--- config.mk ---
export PLATFORM = ihp-sg13g2
export DESIGN_NAME = memshare_bin2onehot_dispatch
export DESIGN_NICKNAME = d
export VERILOG_FILES = /design/src/rtl/memshare_pkg.sv /design/src/rtl/memShare_bin2onehot.sv /design/src/rtl/memshare_bin2onehot_dispatch.sv
export SDC_FILE = /design/constraint.sdc
export NUM_CORES = 1
export LEC_CHECK = 0
export BUFFER_PORTS_ARGS = -buffer_cell sg13g2_buf_2
export CELL_PAD_IN_SITES_DETAIL_PLACEMENT = 1
export CELL_PAD_IN_SITES_GLOBAL_PLACEMENT = 2
export CORE_MARGIN = 20
export CORE_UTILIZATION = 39
export DETAILED_ROUTE_END_ITERATION = 8
export PLACE_DENSITY_LB_ADDON = 0.1
export REMOVE_ABC_BUFFERS = 1
export SYNTH_ARGS = -nofsm -noshare
export SYNTH_HDL_FRONTEND = slang
export SYNTH_SLANG_ARGS = --single-unit
--- constraint.sdc ---
create_clock -name sys_clk -period 3.1 [get_ports sys_clk]
set_clock_uncertainty 0.15 [all_clocks]
set_input_delay 0.31 -clock sys_clk [delete_from_list [all_inputs] [get_ports sys_clk]]
set_output_delay 0.31 -clock sys_clk [all_outputs]
set_load 0.02 [all_outputs]
--- src/rtl/memshare_pkg.sv ---
// Shared memShare scheduler definitions: bank-count defaults and the
// occupancy encoding used by the request-buffering blocks.
package memshare_pkg;

  localparam int ONEHOT_CODE_LEN_DEF = 4;
  localparam int BIN_CODE_LEN_DEF    = 2;

  typedef enum logic [1:0] {
    OCC_EMPTY = 2'b00,
    OCC_ONE   = 2'b01,
    OCC_FULL  = 2'b10
  } occ_state_e;

endpackage : memshare_pkg

--- src/rtl/memShare_bin2onehot.sv ---
// Binary bank index to one-hot bank select; inverse of the memShare
// onehot-to-binary converter for every in-range index.
module memShare_bin2onehot #(
  parameter int ONEHOT_CODE_LEN = memshare_pkg::ONEHOT_CODE_LEN_DEF,
  parameter int BIN_CODE_LEN    = memshare_pkg::BIN_CODE_LEN_DEF
) (
  input  logic [BIN_CODE_LEN-1:0]    bin_i,
  output logic [ONEHOT_CODE_LEN-1:0] onehot_o
);

  // Out-of-range indices decode to all-zero rather than aliasing a bank.
  always_comb begin
    // NOTE: default assigned first so no path through this block can infer a latch.
    onehot_o = '0;
    for (int i = 0; i < ONEHOT_CODE_LEN; i++) begin
      if (bin_i == BIN_CODE_LEN'(i)) onehot_o[i] = 1'b1;
    end
  end

endmodule : memShare_bin2onehot

--- src/rtl/memshare_bin2onehot_dispatch.sv ---
// Two-entry request buffer that turns binary bank indices into one-hot bank
// selects for the shared column-bank arbiter, dropping out-of-range indices.
module memshare_bin2onehot_dispatch
  import memshare_pkg::*;
#(
  parameter int ONEHOT_CODE_LEN = ONEHOT_CODE_LEN_DEF,
  parameter int BIN_CODE_LEN    = BIN_CODE_LEN_DEF,
  parameter int CNT_WIDTH       = 16
) (
  input  logic                       sys_clk,
  input  logic                       rst,
  input  logic [BIN_CODE_LEN-1:0]    bin_i,
  input  logic                       bin_valid_i,
  output logic                       bin_ready_o,
  output logic [ONEHOT_CODE_LEN-1:0] onehot_o,
  output logic                       onehot_valid_o,
  input  logic                       onehot_ready_i,
  output logic                       range_err_o,
  output logic [CNT_WIDTH-1:0]       rqst_cnt_o
);

  localparam logic [BIN_CODE_LEN:0] NUM_BANKS = (BIN_CODE_LEN + 1)'(ONEHOT_CODE_LEN);

  occ_state_e                  state_q, state_d;
  logic [BIN_CODE_LEN-1:0]     mem_q [2];
  logic                        wr_ptr_q, rd_ptr_q;
  logic                        range_err_q;
  logic [CNT_WIDTH-1:0]        cnt_q;

  logic                        push, pop, in_range, store;
  logic [ONEHOT_CODE_LEN-1:0]  head_onehot;

  // Ready and valid come only from the registered state, so there is no
  // combinational path from onehot_ready_i back to bin_ready_o.
  assign bin_ready_o    = (state_q != OCC_FULL);
  assign onehot_valid_o = (state_q != OCC_EMPTY);

  assign push     = bin_valid_i && bin_ready_o;
  assign pop      = onehot_valid_o && onehot_ready_i;
  assign in_range = ({1'b0, bin_i} < NUM_BANKS);
  assign store    = push && in_range;

  always_comb begin
    state_d = state_q;
    unique case (state_q)
      OCC_EMPTY: if (store) state_d = OCC_ONE;
      OCC_ONE: begin
        if (store && !pop)      state_d = OCC_FULL;
        else if (pop && !store) state_d = OCC_EMPTY;
      end
      OCC_FULL:  if (pop) state_d = OCC_ONE;
      default:   state_d = OCC_EMPTY;
    endcase
  end

  always_ff @(posedge sys_clk) begin
    if (rst) begin
      state_q     <= OCC_EMPTY;
      wr_ptr_q    <= 1'b0;
      rd_ptr_q    <= 1'b0;
      range_err_q <= 1'b0;
      cnt_q       <= '0;
    end else begin
      // NOTE: non-blocking assignments so every register samples pre-edge values.
      state_q     <= state_d;
      range_err_q <= push && !in_range;
      if (store) wr_ptr_q <= ~wr_ptr_q;
      if (pop) begin
        rd_ptr_q <= ~rd_ptr_q;
        cnt_q    <= cnt_q + CNT_WIDTH'(1);
      end
    end
  end

  // NOTE: entry storage has no reset; the occupancy state alone says which entries are live.
  always_ff @(posedge sys_clk) begin
    if (store) mem_q[wr_ptr_q] <= bin_i;
  end

  memShare_bin2onehot #(
    .ONEHOT_CODE_LEN (ONEHOT_CODE_LEN),
    .BIN_CODE_LEN    (BIN_CODE_LEN)
  ) u_bin2onehot (
    .bin_i    (mem_q[rd_ptr_q]),
    .onehot_o (head_onehot)
  );

  assign onehot_o    = onehot_valid_o ? head_onehot : '0;
  assign range_err_o = range_err_q;
  assign rqst_cnt_o  = cnt_q;

endmodule : memshare_bin2onehot_dispatch

==> metrics, run 1 <==
Max FO, Critical Path 8; Synth warnings 1; fraction of layout cells with a size suffix above 1 between 15 and 20%; Min-Delay Path Class primary input to flip-flop; GR Util Metal2 12.2%; DR vias/cell around 5.6; cells after synthesis 140; PortBufs 27; first-pass GRT wire length between 7 and 8 mm; post-route design area about 2900 um^2; Ports 29; fin crit share just over 50%; area leader, netlist dfrbpq_1; # diodes 0; Metal4 global-route usage 0%; Max-slew headroom 81.6%; pre-CTS setup slack 1410 ps; P_int approximately 540 uW; die area 13900 um^2; max-fanout violation count 0; fin nets between 200 and 250; GP Congestion between 0.4 and 0.5; DR WL/cell 22.3 um; clk sinks 25; maximum buffer depth of the clock tree 2; worst r2r path cells 5; Slew Viols, Final 0; Root Driver buf_4; Setup Viol. Count Final 0; DR DRC count 0; Seq/Total Area, Yosys 51.5%; commonest non-fill, non-tap cells in the layout buf_2 (27), dfrbpq_1 (25), tiehi (25), nor2_1 (19), a21oi_1 (12); grt total ovfl 0; CP max stage delay 340 ps; wire length on Metal4 about 52 um; Finished Core Util around half; Die X between 100 and 150 um; Resized cells post-CTS 0; Logic pwr share 8.3%; Hold Crit Depth 2; Post-synth top flop dfrbpq_1; cell area after synthesis 2380 um^2; min Tclk post-route about 1600 ps; sw frac ~18%; DRT Metal2 WL about 2.4 mm; Worst VDD drop around 2.2 mV; routed wl Metal3 between 1.5 and 2 mm; crit path DAT about 1500 ps; final-report hold violation count 0; critical path's slowest cell or4_1; Post-CTS Hold Buffers 0; dpl cell area approximately 2800 um^2; Distinct cells, synth 28; Initial Util a little over two fifths; Num CTS Buffers 5; initial antenna violation count 0; CTS tree done; Worst R2R Start state_q[1]$_SDFFE_PP0P_; crit path cell chain o21ai_1, or4_1, buf_1, or4_1, a21oi_1; Clk Latency, worst-skew pair approximately 190 ps; Avg Inst Size Synth 17.0 um^2; Endpoint, Worst Hold rqst_cnt_o[9]$_SDFFE_PP0P_; CTS H-tree lvls 2; # Taps 0; Crit. End Element flip-flop; post-synth top area share around 50%; RSZ-0062 raised after global routing false; commonest non-fill, non-tap cell in the layout buf_2; outcome finished clean; via count between 1k and 1.5k; Post-Route WL between 4 and 5 mm; worst path bufs/invs 1; GR Util Metal3 roughly 6.6%; die height roughly 120 um; violation count after the first detailed-route iteration 35; global routing's busiest layer Metal2; Leakage Power 0.161 uW; Setup WS post-layout 1520 ps; #FFs+latches synth 25; largest net degree at the start of global routing 9; Flop pwr share between 70 and 80%; core area roughly 5600 um^2; RR Endpoint rqst_cnt_o[14]$_SDFFE_PP0P_; Top delay family on crit path simple AND/OR/NAND/NOR gates; max-cap viol count 0; vias in the first global route between 1k and 1.5k; area growth from synthesis to layout 19.8%; Routed Antenna Nets 0; worst endpoint required time between 3000 and 4000 ps; worst slew pin tran between 400 and 500 ps; First-pass DRT Iterations 4; Cell Rows 19; most used cell, CP or4_1; top post-synthesis cells by area dfrbpq_1 (51%), nor2_1 (5.8%), a21oi_1 (4.6%); P_sw approximately 120 uW; worst setup path class flip-flop to flip-flop; Hold Crit Start rst; clock transition at the registers of the reported paths about 50 ps; Post-CTS Setup Repair Bufs 0; Worst setup SP type flip-flop; DP Wirelength 3.42 mm; clock network power share approximately 21%; setup slack, reg-to-reg 1520 ps; pwr/cell area ~230 nW/um^2; fmax 0.632 GHz; GRT Util Overall between 4 and 5%; Fin Setup TNS 0 ps
-- sequential cells by signal, summed over array words and instances, names as in the netlist, named ones only --
register	count
rd_ptr_q	1
state_q	2
rqst_cnt_o	16
wr_ptr_q	1
mem_q	4
-- routing by layer --
layer | vias to the layer above | part of all wire, %
Metal5 | - | 0
Metal4 | 0 | 1.2
Metal3 | 10 | 43
Metal2 | 490 | 56
Metal1 | 588 | -
-- cell type report --
cell class | instances | area, um^2
tie cells | 26 | 189
clock buffers | 5 | 72.6
clock inverters | 3 | 16.3
multi-input cells | 99 | 1040
inverters | 8 | 43.5
repair buffers | 30 | 267
fillers | 409 | 2730
flip-flops and latches | 25 | 1220
-- power by group through the flow --
stage	Clock, uW	Sequential (uW)	Combinational (uW)
finish	135	471	55.1
global route	150	472	61.1
CTS	141	471	55.3
detailed placement	0	477	54.3
global placement	0	476	52.5
floorplan	0	474	36.4
-- cells by family (layout without fill, tap and decap cells) --
family | count (synthesis) | after routing | synth area share (%)
AO/OA/AOI/OAI | 24 | 24 | 9.30
XOR/XNOR | 9 | 9 | 5.49
buffers and inverters | 14 | 46 | 4.27
flip-flops | 25 | 25 | 51.5
multiplexers | 6 | 6 | 4.58
other | 2 | 26 | 0.610
AND/OR/NAND/NOR | 60 | 60 | 24.3
-- cell usage after synthesis, types with 4 or more instances --
cell type and instances:
dfrbpq_1 25, nor2_1 19, nand3_1 7, o21ai_1 10, mux2_1 6, nand4_1 5
inv_1 8, a21oi_1 12, buf_1 4, nand2_1 5, nand3b_1 5, or3_1 4
xnor2_1 6
-- metrics by stage --
| step | instances | hold WS [ps] | total power [uW] |
|---|---|---|---|
| 2_1_floorplan | 158 | 168 | 510 |
| 3_3_place_gp | 188 | 158 | 528 |
| 3_5_place_dp | 188 | 163 | 531 |
| 4_1_cts | 196 | 140 | 667 |
| 5_1_grt | 196 | 145 | 684 |
| 6_report | 196 | 141 | 661 |
-- worst max-delay path by stage --
stage / from / end / slack (ps) / cells past startpoint
after detailed placement: onehot_ready_i / rqst_cnt_o[14]$_SDFFE_PP0P_ / 1410 / 6
after floorplan: onehot_ready_i / rqst_cnt_o[14]$_SDFFE_PP0P_ / 1730 / 4
after global placement: onehot_ready_i / rqst_cnt_o[14]$_SDFFE_PP0P_ / 1460 / 6
after global routing: state_q[1]$_SDFFE_PP0P_ / rqst_cnt_o[14]$_SDFFE_PP0P_ / 1390 / 5
final: state_q[1]$_SDFFE_PP0P_ / rqst_cnt_o[14]$_SDFFE_PP0P_ / 1520 / 5
after CTS: state_q[1]$_SDFFE_PP0P_ / rqst_cnt_o[14]$_SDFFE_PP0P_ / 1510 / 5
Note: power is estimated with default switching activity, not from simulation.
==> inputs of run 2 (changes only) <==
- CORE_UTILIZATION: 39 -> 32
- clock period: 3.1 -> 1.3 ns (I/O delays scaled with it)
==> run 2 against run 1 <==
  * Power increased by 140%
  * Global-route usage decreased by 0.18 points
  * Final area increased by 8.1%
  * Wire length increased by 11%
  * Die area increased by 14%
  * Final cell count increased by 12%
  * Combinational power increased to 2.7 times the previous value
  * First-iteration DRC count increased by 20%
  * Register-to-register slack got worse by 1400 ps
  * Hold slack got worse by 69 ps
  * Highest routed layer unchanged
  * Fmax increased by 31%
==> metrics, run 2 (same netlist as run 1, synthesis figures left out) <==
sw frac 17.6% (about the same); CTS tree done (unchanged); max reg flops 16 (unchanged); DR WL/cell 22.2 um (was 22.3 um); setup slack, reg-to-reg 90 ps (was 1520 ps); Hold Crit Depth 4 (was 2); Hold Crit Start onehot_ready_i (was rst); worst r2r path cells 5 (unchanged); RR Endpoint rqst_cnt_o[15]$_SDFFE_PP0P_ (was rqst_cnt_o[14]$_SDFFE_PP0P_); DRT Metal2 WL 2.70 mm (was 2.42 mm); post-route design area 3080 um^2 (was 2850 um^2); Finished Core Util 43.1% (was 51.0%); Post-Route WL 4.86 mm (was 4.36 mm); Fin Setup TNS 0 ps (unchanged); clock network power share 20.3% (was 20.5%); Setup Viol. Count Final 0 (unchanged); die height 126 um (was 118 um); worst slew pin tran 213 ps (was 461 ps); Logic pwr share 9.3% (was 8.3%); DR vias/cell 5.21 (was 5.55); Max-slew headroom 91.5% (was 81.6%); max-fanout violation count 0 (unchanged); via count 1141 (was 1088); DR DRC count 0 (unchanged); fin nets 224 (was 201); Worst R2R Start rqst_cnt_o[8]$_SDFFE_PP0P_ (was state_q[1]$_SDFFE_PP0P_); Max FO, Critical Path 5 (was 8); P_int 1310 uW (was 545 uW); Initial Util 33.3% (was 42.6%); worst endpoint required time 1220 ps (was 3020 ps); commonest non-fill, non-tap cells in the layout buf_2 (31), tiehi (25), dfrbpq_1 (24), nor2_1 (19), buf_1 (16) (was buf_2 (27), dfrbpq_1 (25), tiehi (25), nor2_1 (19), a21oi_1 (12)); max-cap viol count 0 (unchanged); first-pass GRT wire length 7.68 mm (was 7.11 mm); Cell Rows 22 (was 19); core area 7150 um^2 (was 5580 um^2); fin crit share 93.0% (was 51.0%); Pwr Total 1590 uW (was 661 uW); outcome finished clean (unchanged); area growth from synthesis to layout 29.5% (was 19.8%); maximum buffer depth of the clock tree 2 (unchanged); GP Congestion 0.511 (was 0.492); PortBufs 27 (unchanged); Worst setup SP type flip-flop (unchanged); Slew Viols, Final 0 (unchanged); Leakage Power 0.244 uW (was 0.161 uW); initial antenna violation count 0 (unchanged); Root Driver buf_4 (unchanged); P_sw 280 uW (was 116 uW); Crit. End Element flip-flop (unchanged); critical path's slowest cell dfrbpq_1 (was or4_1); final-report hold violation count 0 (unchanged); clock transition at the registers of the reported paths 50 ps (about the same); Endpoint, Worst Hold rqst_cnt_o[2]$_SDFFE_PP0P_ (was rqst_cnt_o[9]$_SDFFE_PP0P_); min Tclk post-route 1210 ps (was 1580 ps); Ports 29 (unchanged); Num CTS Buffers 5 (unchanged); Fill cells 528 (was 409); Clk Latency, worst-skew pair 190 ps (about the same); Routed Antenna Nets 0 (unchanged); fmax 0.827 GHz (was 0.632 GHz); Worst VDD drop 2.98 mV (was 2.16 mV); crit path cell chain and4_2, buf_2, nand4_1, or3_1, a21oi_1 (was o21ai_1, or4_1, buf_1, or4_1, a21oi_1); CP max stage delay 240 ps (was 340 ps); pwr/cell area 517 nW/um^2 (was 232 nW/um^2); crit path DAT 1130 ps (was 1500 ps); wire length on Metal4 17 um (was 52 um); GRT Util Overall 4.36% (was 4.54%); CTS H-tree lvls 2 (unchanged); DP Wirelength 3.78 mm (was 3.42 mm); vias in the first global route 1237 (was 1148); Min-Delay Path Class primary input to flip-flop (unchanged); fraction of layout cells with a size suffix above 1 18.3% (was 16.8%); largest net degree at the start of global routing 9 (unchanged); grt total ovfl 0 (unchanged); Flop pwr share 70.3% (was 71.2%); First-pass DRT Iterations 4 (unchanged); Die X 126 um (was 118 um); die area 15900 um^2 (was 13900 um^2); # diodes 0 (unchanged); dpl cell area 2860 um^2 (was 2760 um^2); worst setup path class flip-flop to flip-flop (unchanged); violation count after the first detailed-route iteration 42 (was 35); routed wl Metal3 2.14 mm (was 1.89 mm); # Taps 0 (unchanged); clk sinks 25 (unchanged); commonest non-fill, non-tap cell in the layout buf_2 (unchanged)
[run 2: per-layer routing]
metal   vias up  share of wire [%]  GRT usage (%)
Metal4        0               0.35              0
Metal2      503                 56           11.0
Metal5        -                  0              0
Metal3        6                 44           6.98
Metal1      632                  -              -
[run 2: worst max path at each step]
stage	start	end	slack, ps	cells after the start
after floorplan	state_q[1]$_SDFFE_PP0P_	rqst_cnt_o[14]$_SDFFE_PP0P_	-20	4
after global placement	onehot_ready_i	rqst_cnt_o[12]$_SDFFE_PP0P_	40	6
after detailed placement	onehot_ready_i	rqst_cnt_o[12]$_SDFFE_PP0P_	30	6
after CTS	rqst_cnt_o[3]$_SDFFE_PP0P_	rqst_cnt_o[12]$_SDFFE_PP0P_	20	5
after global routing	rqst_cnt_o[8]$_SDFFE_PP0P_	rqst_cnt_o[14]$_SDFFE_PP0P_	-20	4
final	rqst_cnt_o[8]$_SDFFE_PP0P_	rqst_cnt_o[15]$_SDFFE_PP0P_	90	5
[run 2: worst max-delay path: cells and delay by family (launching register included)]
kind                   cells  cell delay, ps
buffers and inverters      1             100
AND/OR/NAND/NOR            3             530
flip-flops                 1             240
AO/OA/AOI/OAI              1              70
[run 2: stage by stage]
| step | std cells | hold WS [ps] | setup WS, ps |
|---|---|---|---|
| after floorplan | 158 | 32.7 | -19.5 |
| after global placement | 200 | 148 | 42.0 |
| after detailed placement | 200 | 153 | 29.6 |
| after CTS | 213 | 55.9 | 20.9 |
| after global routing | 219 | 67.9 | -16.2 |
| final | 219 | 72.0 | 91.2 |
[run 2: area by class of cell]
type	count	area, um^2	share of cell area [%]
Tie cell	26	189	6.12
Sequential cell	25	1230	39.8
Timing Repair Buffer	53	494	16.0
Multi-Input combinational cell	99	1040	33.7
Inverter	8	43.5	1.41
Clock buffer	5	72.6	2.36
Clock inverter	3	16.3	0.530
[run 2: power groups by stage]
| stage | Combinational (uW) | Clock, uW | Sequential (uW) |
|---|---|---|---|
| final | 149 | 324 | 1120 |
| after detailed placement | 139 | 0 | 1140 |
| after global routing | 166 | 372 | 1120 |
| after global placement | 135 | 0 | 1130 |
| after CTS | 150 | 345 | 1120 |
| after floorplan | 86.7 | 0 | 1130 |
[run 2: timing repair]
item | in CTS | in global routing
setup endpoints to repair | 0 | 10
hold buffers | 5 | 0
setup buffers | 0 | 6
endpoints found under the hold margin | 6 | 0
gates resized for setup | 0 | 3
